[src/rtl/spike_current_accumulator.sv]
// spike_current_accumulator: multi-cycle weighted spike sum with saturation and start/busy/done handshake
module spike_current_accumulator #(
  parameter int M        = 24,
  parameter int W_BITS   = 8,
  parameter int OUT_BITS = 8,
  parameter int LANES    = 4,
  parameter int SIGNED_W = 1
) (
  input  logic                  clk,
  input  logic                  reset_n,
  input  logic                  start,
  input  logic [M-1:0]          input_spikes,
  input  logic [M*W_BITS-1:0]   weights,
  output logic                  busy,
  output logic                  done,
  output logic [OUT_BITS-1:0]   input_current,
  output logic                  saturated
);
  localparam int G        = M / LANES;
  localparam int ACC_BITS = W_BITS + $clog2(M) + 1;
  localparam int GW       = G > 1 ? $clog2(G) : 1;
  localparam longint HI   = SIGNED_W != 0 ? (64'sd1 <<< (OUT_BITS - 1)) - 64'sd1 : (64'sd1 <<< OUT_BITS) - 64'sd1;
  localparam longint LO   = SIGNED_W != 0 ? -(64'sd1 <<< (OUT_BITS - 1)) : 64'sd0;

  if (M % LANES != 0) begin : g_lanes_check
    $error("M must be an integer multiple of LANES");
  end

  typedef enum logic [1:0] {IDLE, ACCUM, FINISH} state_t;

  state_t                state_q, state_d;
  logic [M-1:0]          spk_q;
  logic [ACC_BITS-1:0]   acc_q, lane_sum;
  logic [GW-1:0]         g_q;
  logic                  g_last;
  logic [W_BITS-1:0]     w;
  logic signed [ACC_BITS:0] acc_x;
  logic                  busy_q, done_q, sat_q, busy_d, done_d, sat_d, over, under;
  logic [OUT_BITS-1:0]   cur_q, cur_d;

  assign g_last        = g_q == GW'(G - 1);
  assign busy          = busy_q;
  assign done          = done_q;
  assign input_current = cur_q;
  assign saturated     = sat_q;

  // state register
  always_ff @(posedge clk or negedge reset_n)
    if (!reset_n) state_q <= IDLE;
    else          state_q <= state_d;

  // next-state: one ACCUM cycle per lane group, then a single FINISH cycle
  always_comb
    state_d = state_q == IDLE  ? (start ? ACCUM : IDLE) :
              state_q == ACCUM ? (g_last ? FINISH : ACCUM) : IDLE;

  // sum of the current group's gated weights, extended to the accumulator width
  always_comb begin
    lane_sum = '0;
    w = '0;
    for (int k = 0; k < LANES; k++) begin
      w = weights[(int'(g_q) * LANES + k) * W_BITS +: W_BITS];
      lane_sum = lane_sum + (spk_q[int'(g_q) * LANES + k] ?
                 {{(ACC_BITS - W_BITS){SIGNED_W != 0 && w[W_BITS-1]}}, w} : '0);
    end
  end

  // outputs: busy spans through the done cycle; clamp the sum to the output range
  always_comb begin
    done_d = state_q == FINISH;
    busy_d = state_d != IDLE || done_d;
    acc_x  = {SIGNED_W != 0 && acc_q[ACC_BITS-1], acc_q};
    over   = longint'(acc_x) > HI;
    under  = longint'(acc_x) < LO;
    cur_d  = over ? OUT_BITS'(HI) : under ? OUT_BITS'(LO) : OUT_BITS'(acc_x);
    sat_d  = over || under;
  end

  // datapath: latch spikes on accept, accumulate per group, publish result in FINISH
  always_ff @(posedge clk or negedge reset_n)
    if (!reset_n) begin
      spk_q  <= '0;
      acc_q  <= '0;
      g_q    <= '0;
      busy_q <= 1'b0;
      done_q <= 1'b0;
      cur_q  <= '0;
      sat_q  <= 1'b0;
    end else begin
      busy_q <= busy_d;
      done_q <= done_d;
      if (state_q == IDLE && start) begin
        spk_q <= input_spikes;
        acc_q <= '0;
        g_q   <= '0;
      end else if (state_q == ACCUM) begin
        acc_q <= acc_q + lane_sum;
        g_q   <= g_last ? '0 : g_q + 1'b1;
      end
      if (state_q == FINISH) begin
        cur_q <= cur_d;
        sat_q <= sat_d;
      end
    end
endmodule

[config.mk]
export PLATFORM = asap7
export DESIGN_NAME = spike_current_accumulator
export DESIGN_NICKNAME = d
export VERILOG_FILES = /design/src/rtl/spike_current_accumulator.sv
export SDC_FILE = /design/constraint.sdc
export NUM_CORES = 1
export LEC_CHECK = 0
export BUFFER_PORTS_ARGS = -buffer_cell BUFx2_ASAP7_75t_R
export CORE_MARGIN = 1
export CORE_UTILIZATION = 30
export CORNER = WC
export CTS_CLUSTER_SIZE = 16
export DETAILED_ROUTE_END_ITERATION = 10
export GPL_ROUTABILITY_DRIVEN = 0
export SLEW_MARGIN = 20
export SYNTH_ARGS = -nofsm -noshare
export SYNTH_HDL_FRONTEND = slang
export SYNTH_SLANG_ARGS = --single-unit
[constraint.sdc]
# times in ps, capacitances in fF
create_clock -name clk -period 2310 [get_ports clk]
set_input_delay 115.5 -clock clk [delete_from_list [all_inputs] [get_ports clk]]
set_output_delay 115.5 -clock clk [all_outputs]
set_load 5 [all_outputs]
==> impl_metrics.yaml, run 1 <==
critical_path:
  cp_common_cell: "FAx1"
  worstSetupStartpointType: "register"
  path_cells: "BUFx2 > INVx2 > AND2x2 > BUFx2 > AOI22x1 > AO21x1 > FAx1 > FAx1 > INVx1 > FAx1 > INVx1 > FAx1 > MAJx2 > MAJx2 > OA221x2 > MAJx2 > OA21x2 > AO221x1 > XNOR2x2 > AO32x1"
  critPathArrivalTime_ps: 1508
  cpMaxStageDelayCell: "FAx1"
  worstSetupEndpointType: "register"
  crit_type: "register to register"
  r2r_cells: 20
  path_max_fanout: 30
  max_stage_delay_ps: 140
  crit_required_ps: 2371
  cp-startpoint: "g_q[2]"
  r2r_start: "g_q[2]"
cells_and_area:
  final_common_cell: "BUFx2"
  n_antenna_cell: 0
  final_layout_size_suffix_gt1_frac: 0.441
  final_cell_mix: "BUFx2, INVx1, AO21x1"
  syn2layout_area_growth_pct: 22.4
  nets: 1295
die:
  coreArea_um2: 300
  io-pin-count: 230
  die_x_um: 19.4
  start_util: 0.303
  die_h_um: 19.4
  rows: 64
  dieArea_um2: 376
sta:
  hold_ws_ps: 43.6
  setup_violations: 0
  drv_slew: 0
  post-route-period-util: 0.626
  hold_violations: 0
  worst_pin_slew_ps: 241
  min_period_ps: 1447
  slew_headroom: 0.245
  fmax_mhz: 691
  setup_tns_ps: 0
  fin_worst_skew_ps: 6.56
  rsz0062_at_grt: "no"
cts:
  cts_buffers: 5
  cts_resized: 0
  cts-root-buf: "BUFx4"
  clkTransAtPathRegs_ps: 43
  holdBufCountCts: 0
  clkLatencyLatePin_ps: 87
  htree_num_levels: 2
  tritoncts: "done"
  cts_setup_buffers: 0
  clock-sinks: 54
  cts_buffer_depth: 2
placed_design:
  dpl.hpwl_um: 2150
  place.port_buffers: 229
synthesis:
  avgSynthCellArea_um2: 0.114
  ys_types: 34
  synth-compound-area-share: 0.276
  synth_top_area_share: 0.225
  synth_comb_area_leader: "compound AO/OA/AOI/OAI gates"
  yosys-top-cells-area: "DFFASRHQNx1, AO21x1, FAx1, NAND2x1, OA211x2"
  synthSimpleGateAreaFrac: 0.237
  synth_adder_area_share: 0.101
  yosysTopAreaCell: "DFFASRHQNx1"
  syn_area_um2: 90.8
  synth_xor_area_frac: 0.0495
  synth-seq-cells: 54
  synth-seq-area-share: 0.225
  syn-instance-count: 793
  ys_warn_count: 1
grt:
  grt_pass1_vias: 7666
  globalRouteOverflowTotal: 0
  grtUsageTotal: 0.0816
  grt_pass1_wl_um: 3930
  grt_max_degree: 82
detailed_routing:
  vias: 7824
  wl_um: 2560
  first_pass_iters: 4
  viasPerCell: 6.70
  postRouteAntennaNets: 0
  routedWlPerCell_um: 2.19
  drtIter0Drc: 198
  route.detailed.drc: 0
status:
  outcome: "finished, final reports clean"
min_path:
  hold_path.class: "input pin to async pin"
job:
  maxCapViolCount: 0
[metrics by stage]
stage	worst slack [ps]	instances	cell area, um2	utilization
after floorplan	1009	846	93.1	-
after global placement	893	1157	110	0.367
after detailed placement	867	1157	110	0.367
after CTS	861	1165	111	0.370
after global routing	796	1167	111	0.371
final	863	1167	111	0.371
[area by class of cell]
cell class | instances | area, um2
well taps | 128 | 3.73
fillers | 1569 | 188
inverters | 130 | 5.73
multi-input cells | 554 | 60.3
clock inverters | 1 | 0.0729
flip-flops and latches | 54 | 20.5
repair buffers | 239 | 17.8
clock buffers | 7 | 0.656
tie cells | 54 | 2.36
[critical path, delay by kind of cell (launching register included)]
kind	cells	cell delay, ps
AO/OA/AOI/OAI	6	324
buffers and inverters	5	344
adder cells (fa/ha/maj)	7	520
AND/OR/NAND/NOR	1	81
XOR/XNOR	1	45
flip-flops	1	92
[synthesized netlist by cell type (all sizes together)]
master,instances
INV,130
AO21,104
NAND2,87
AND2,72
OA211,65
BUF,54
DFFASRHQN,54
FA,38
OR3,29
NOR2,24
XNOR2,18
OR2,17
AOI21,16
AO32,12
MAJ,11
AND3,10
OA21,10
XOR2,10
OAI22,7
AO221,5
AO211,4
AOI22,4
AND4,3
AOI211,2
AND5,1
OA221,1
OA22,1
OAI21,1
OR4,1
OR5,1
TIEHI,1
[per-layer routing]
layer	wire length [um]	global-route usage
M2	904	0.168
M3	1200	0.161
M4	237	0.0311
M5	218	0.0406
M6	0	0
M7	0	0
[kinds of logic (layout without fill, tap and decap cells)]
| family | after synthesis | after routing |
|---|---|---|
| AOI/OAI and AO/OA | 232 | 232 |
| xor gates and xnor gates | 28 | 28 |
| and+or+nand+nor | 245 | 245 |
| DFF | 54 | 54 |
| other | 1 | 54 |
| buffers and inverters | 184 | 377 |
| adders and majority gates | 49 | 49 |
[sequential cells by signal, summed over array words and instances (netlist names)]
signal and flops:
acc_q 14, busy 1, done 1, g_q 3
input_current 8, saturated 1, spk_q 24, state_q 2
[path summary, 6_finish.rpt]
path	slack, ps	to
max in group asynchronous	2063	saturated
hold reg to reg	86	saturated
setup reg to reg	863	acc_q[13]
min in group clk	52	spk_q[2]
hold / removal	44	spk_q[22]
setup / recovery	863	acc_q[13]
Power of run 1 is left out: the tool's default activity adds up to more than one toggle a clock period on the data nets, which glitch-free logic cannot reach.
==> run 2: changes to the inputs <==
==> constraint.sdc (replaced) <==
# times in ps, capacitances in fF
create_clock -name clk -period 1410 [get_ports clk]
set_input_delay 70.5 -clock clk [delete_from_list [all_inputs] [get_ports clk]]
set_output_delay 70.5 -clock clk [all_outputs]
set_load 5 [all_outputs]
==> run 2 against run 1 <==
  * First-iteration DRC count stayed put
  * Critical path depth down 2
  * Cell count grew 0.43%
  * Fmax grew 9.0%
  * Core utilization increased by 0.083 points
  * Worst hold slack got worse by 37 ps
  * Critical endpoint unchanged
  * Non-clock buffer count increased by 5
  * Wire length increased by 0.59%
==> impl_metrics.yaml, run 2 (synthesized netlist as in run 1, its figures left out) <==
sta:
  rsz0062_at_grt: "no"
  min_period_ps: 1327
  hold_violations: 0
  fin_worst_skew_ps: 6.11
  post-route-period-util: 0.941
  worst_pin_slew_ps: 226
  slew_headroom: 0.293
  setup_tns_ps: 0
  fmax_mhz: 753
  drv_slew: 0
  setup_violations: 0
cells_and_area:
  final_layout_size_suffix_gt1_frac: 0.443
  final_common_cell: "BUFx2"
  n_antenna_cell: 0
  final_cell_mix: "BUFx2, INVx1, AO21x1"
  top_register: "spk_q"
  nets: 1300
  nFillCells: 1608
  multiInputGateArea_um2: 60.3
  seqCellArea_um2: 20.5
  largest_reg_flops: 24
  syn2layout_area_growth_pct: 22.7
cts:
  cts_setup_buffers: 0
  cts_buffer_depth: 2
  clock-sinks: 54
  clkTransAtPathRegs_ps: 46
  cts_buffers: 5
  cts_resized: 0
  holdBufCountCts: 0
  clkLatencyLatePin_ps: 87
  cts-root-buf: "BUFx4"
  tritoncts: "done"
  htree_num_levels: 2
critical_path:
  worstSetupStartpointType: "register"
  r2r_start: "g_q[2]"
  critPathArrivalTime_ps: 1388
  worstSetupEndpointType: "register"
  r2r_setup_slack_ps: 83
  reg2reg_to: "acc_q[13]"
  crit_required_ps: 1470
  cp-startpoint: "g_q[2]"
  crit_type: "register to register"
  path_max_fanout: 30
  r2r_cells: 18
detailed_routing:
  route.detailed.drc: 0
  first_pass_iters: 4
  vias: 7740
  postRouteAntennaNets: 0
  wl_um: 2580
  routedWlPerCell_um: 2.20
  viasPerCell: 6.60
  drtIter0Drc: 198
die:
  rows: 64
  coreArea_um2: 300
  start_util: 0.303
  die_x_um: 19.4
  io-pin-count: 230
  dieArea_um2: 376
  die_h_um: 19.4
status:
  outcome: "finished, final reports clean"
placed_design:
  dpl.hpwl_um: 2150
  place.port_buffers: 229
min_path:
  min_to: "spk_q[6]"
  whs_path_depth: 2
  hold_path.class: "input pin to register"
  min_from: "input_spikes[6]"
grt:
  globalRouteOverflowTotal: 0
  grt_pass1_vias: 7593
  grt_max_degree: 85
  grtUsageTotal: 0.0828
  grt_pass1_wl_um: 4000
job:
  maxCapViolCount: 0
[run 2: cell types whose count changed in the layout (fill, tap and decap cells not counted), sizes merged]
cell  change
BUF       +5
[run 2: per-stage QoR]
stage / setup WS [ps] / hold WS (ps) / instances / instance area [um2] / util
final: 82.7 / 6.60 / 1172 / 111 / 0.372
after detailed placement: 86.0 / 88.0 / 1162 / 110 / 0.369
after global placement: 105 / 88.3 / 1162 / 110 / 0.369
after floorplan: 109 / 42.3 / 846 / 93.1 / -
after global routing: 12.8 / 2.78 / 1172 / 111 / 0.372
after CTS: 77.9 / 6.39 / 1170 / 111 / 0.371
[run 2: critical path, stage by stage, from the launching register on]
cell,delay [ps]
DFFASRHQNx1,106
INVx2,74
AND2x2,145
AOI22x1,92
AO21x1,58
FAx1,101
FAx1,83
INVx1,34
FAx1,141
INVx1,41
FAx1,46
MAJx2,53
MAJx2,49
OA221x2,58
MAJx2,45
OA21x2,42
AO221x1,47
XNOR2x2,45
AO32x1,35
[run 2: worst max-delay path by stage]
stage | endpoint | depth (start not counted) | slack (ps)
2_1_floorplan | acc_q[13] | 21 | 109
3_3_place_gp | acc_q[13] | 18 | 105
3_5_place_dp | acc_q[13] | 18 | 86
4_1_cts | acc_q[13] | 18 | 78
5_1_grt | acc_q[13] | 18 | 13
6_report | acc_q[13] | 18 | 83
[run 2: layout make-up]
class | instances | share of cell area
multi-input cells | 554 | 0.542
flip-flops and latches | 54 | 0.184
repair buffers | 244 | 0.162
inverters | 130 | 0.0514
well taps | 128 | 0.0335
tie cells | 54 | 0.0212
clock buffers | 7 | 0.00589
clock inverters | 1 | 0.000655
[run 2: routing by layer]
metal  part of all wire  vias to the layer above  GRT usage  routed length (um)
M7                    0                        -          0                   0
M6                    0                        0          0                   0
M5                0.081                        0     0.0390                 209
M4                 0.10                      155     0.0329                 259
M3                 0.46                      503      0.159                1190
M2                 0.35                     4104      0.176                 914
M1                    -                     2978          -                   -
Power of run 2 is left out for the same reason.
==> run 3: changes to the inputs <==
--- a/config.mk
+++ b/config.mk
@@ -5,12 +5,12 @@
 export SDC_FILE = /design/constraint.sdc
 export NUM_CORES = 1
 export LEC_CHECK = 0
-export BUFFER_PORTS_ARGS = -buffer_cell BUFx2_ASAP7_75t_R
 export CORE_MARGIN = 1
 export CORE_UTILIZATION = 30
 export CORNER = WC
 export CTS_CLUSTER_SIZE = 16
 export DETAILED_ROUTE_END_ITERATION = 10
+export DONT_BUFFER_PORTS = 1
 export GPL_ROUTABILITY_DRIVEN = 0
 export SLEW_MARGIN = 20
 export SYNTH_ARGS = -nofsm -noshare
==> run 3 against run 2 <==
  * Flip-flop and latch count did not move
  * Count of clock-buffer cells in the layout shrank 1
  * Wire length fell by 5.3%
  * Sequential share of layout area up 3.0 points
  * Register-to-register slack better by 14 ps
  * Worst hold slack worse by 2.5 ps
  * Die area did not move
  * Clock skew rose by 0.94 ps
  * Core utilization shrank 5.2 points
  * Setup slack better by 14 ps
  * Highest routed layer unchanged
==> impl_metrics.yaml, run 3 (synthesized netlist as in run 1, its figures left out) <==
sta:
  fin_worst_skew_ps: 7.05
  rsz0062_at_grt: "no"
  worst_pin_slew_ps: 217
  setup_violations: 0
  slew_headroom: 0.322
  min_period_ps: 1313
  post-route-period-util: 0.931
  drv_slew: 0
  hold_violations: 0
  setup_tns_ps: 0
  fmax_mhz: 762
detailed_routing:
  wl_um: 2440
  first_pass_iters: 4
  wl_m3_um: 1140
  route.detailed.drc: 0
  routedWlPerCell_um: 2.55
  drtIter0Drc: 217
  wl_m2_um: 893
  vias: 7041
  postRouteAntennaNets: 0
  wl_m4_um: 235
  viasPerCell: 7.37
die:
  start_util: 0.303
  io-pin-count: 230
  die_h_um: 19.4
  dieArea_um2: 376
  die_x_um: 19.4
  coreArea_um2: 300
  rows: 64
cts:
  tritoncts: "done"
  clkTransAtPathRegs_ps: 46
  clkLatencyLatePin_ps: 88
  holdBufCountCts: 14
  cts_buffer_depth: 2
  cts_setup_buffers: 0
  cts_buffers: 5
  htree_num_levels: 2
  clock-sinks: 54
  cts-root-buf: "BUFx4"
cells_and_area:
  syn2layout_area_growth_pct: 5.46
  nets: 1084
  final_common_cell: "INVx1"
  top_register: "spk_q"
  n_antenna_cell: 0
  largest_reg_flops: 24
  final_layout_size_suffix_gt1_frac: 0.298
  nFillCells: 1462
  final_cell_mix: "INVx1, AO21x1, NAND2x1"
grt:
  grtUsageTotal: 0.0767
  grt_pass1_vias: 6668
  grt_pass1_wl_um: 3670
  grt_max_degree: 85
  globalRouteOverflowTotal: 0
critical_path:
  critPathArrivalTime_ps: 1372
  crit_required_ps: 1469
  crit_type: "register to register"
  worstSetupEndpointType: "register"
  r2r_setup_slack_ps: 97
  path_max_fanout: 26
  worstSetupStartpointType: "register"
  r2r_cells: 18
placed_design:
  place.port_buffers: 0
  dpl.hpwl_um: 2000
job:
  maxCapViolCount: 0
status:
  outcome: "finished, final reports clean"
min_path:
  hold_path.class: "input pin to async pin"
## run 3: path summary, 6_finish.rpt
| kind | startpoint | to |
|---|---|---|
| worst min register to register | saturated | saturated |
| max in group asynchronous | reset_n | acc_q[7] |
| min in group clk | input_spikes[16] | spk_q[16] |
| worst min-delay path | reset_n | spk_q[2] |
| worst max register to register | g_q[1] | acc_q[13] |
| worst max-delay path | g_q[1] | acc_q[13] |
## run 3: layer usage
metal	global-route usage	share of wire	up-vias
M6	0	0	0
M5	0.0308	0.068	0
M4	0.0273	0.096	161
M7	0	0	-
M2	0.168	0.37	3832
M1	-	-	2546
M3	0.149	0.47	502
## run 3: through the flow
step / cells / util / worst slack (ps) / hold slack (ps) / cell area, um2
2_1_floorplan: 846 / - / 109 / 42.3 / 93.1
3_3_place_gp: 931 / 0.312 / 119 / 43.9 / 93.6
3_5_place_dp: 931 / 0.312 / 98.4 / 43.8 / 93.6
4_1_cts: 953 / 0.319 / 94.2 / 3.19 / 95.5
5_1_grt: 956 / 0.320 / 35.3 / 0.442 / 95.7
6_report: 956 / 0.320 / 97.1 / 4.14 / 95.7
## run 3: layout make-up
type	count	area (um2)	area share
inverter	130	5.73	0.0598
sequential	54	20.5	0.214
multi-input combinational	554	60.3	0.630
tap	128	3.73	0.0390
clock inverter	2	0.146	0.00152
tie	54	2.36	0.0247
timing repair buffer	28	2.30	0.0241
clock buffer	6	0.685	0.00716
## run 3: worst max-delay path, stage by stage (launching register included)
cell         delay, ps
DFFASRHQNx1        126
BUFx3               84
NAND2x1             23
OA211x2             55
AO21x1              39
AOI22x1             58
AO21x1             115
FAx1               143
FAx1                85
INVx1               31
FAx1               123
XNOR2x2             84
OR3x1               46
OA221x2             57
MAJx2               45
OA21x2              42
AO221x1             46
XNOR2x2             44
AO32x1              34
Power of run 3 is left out for the same reason.
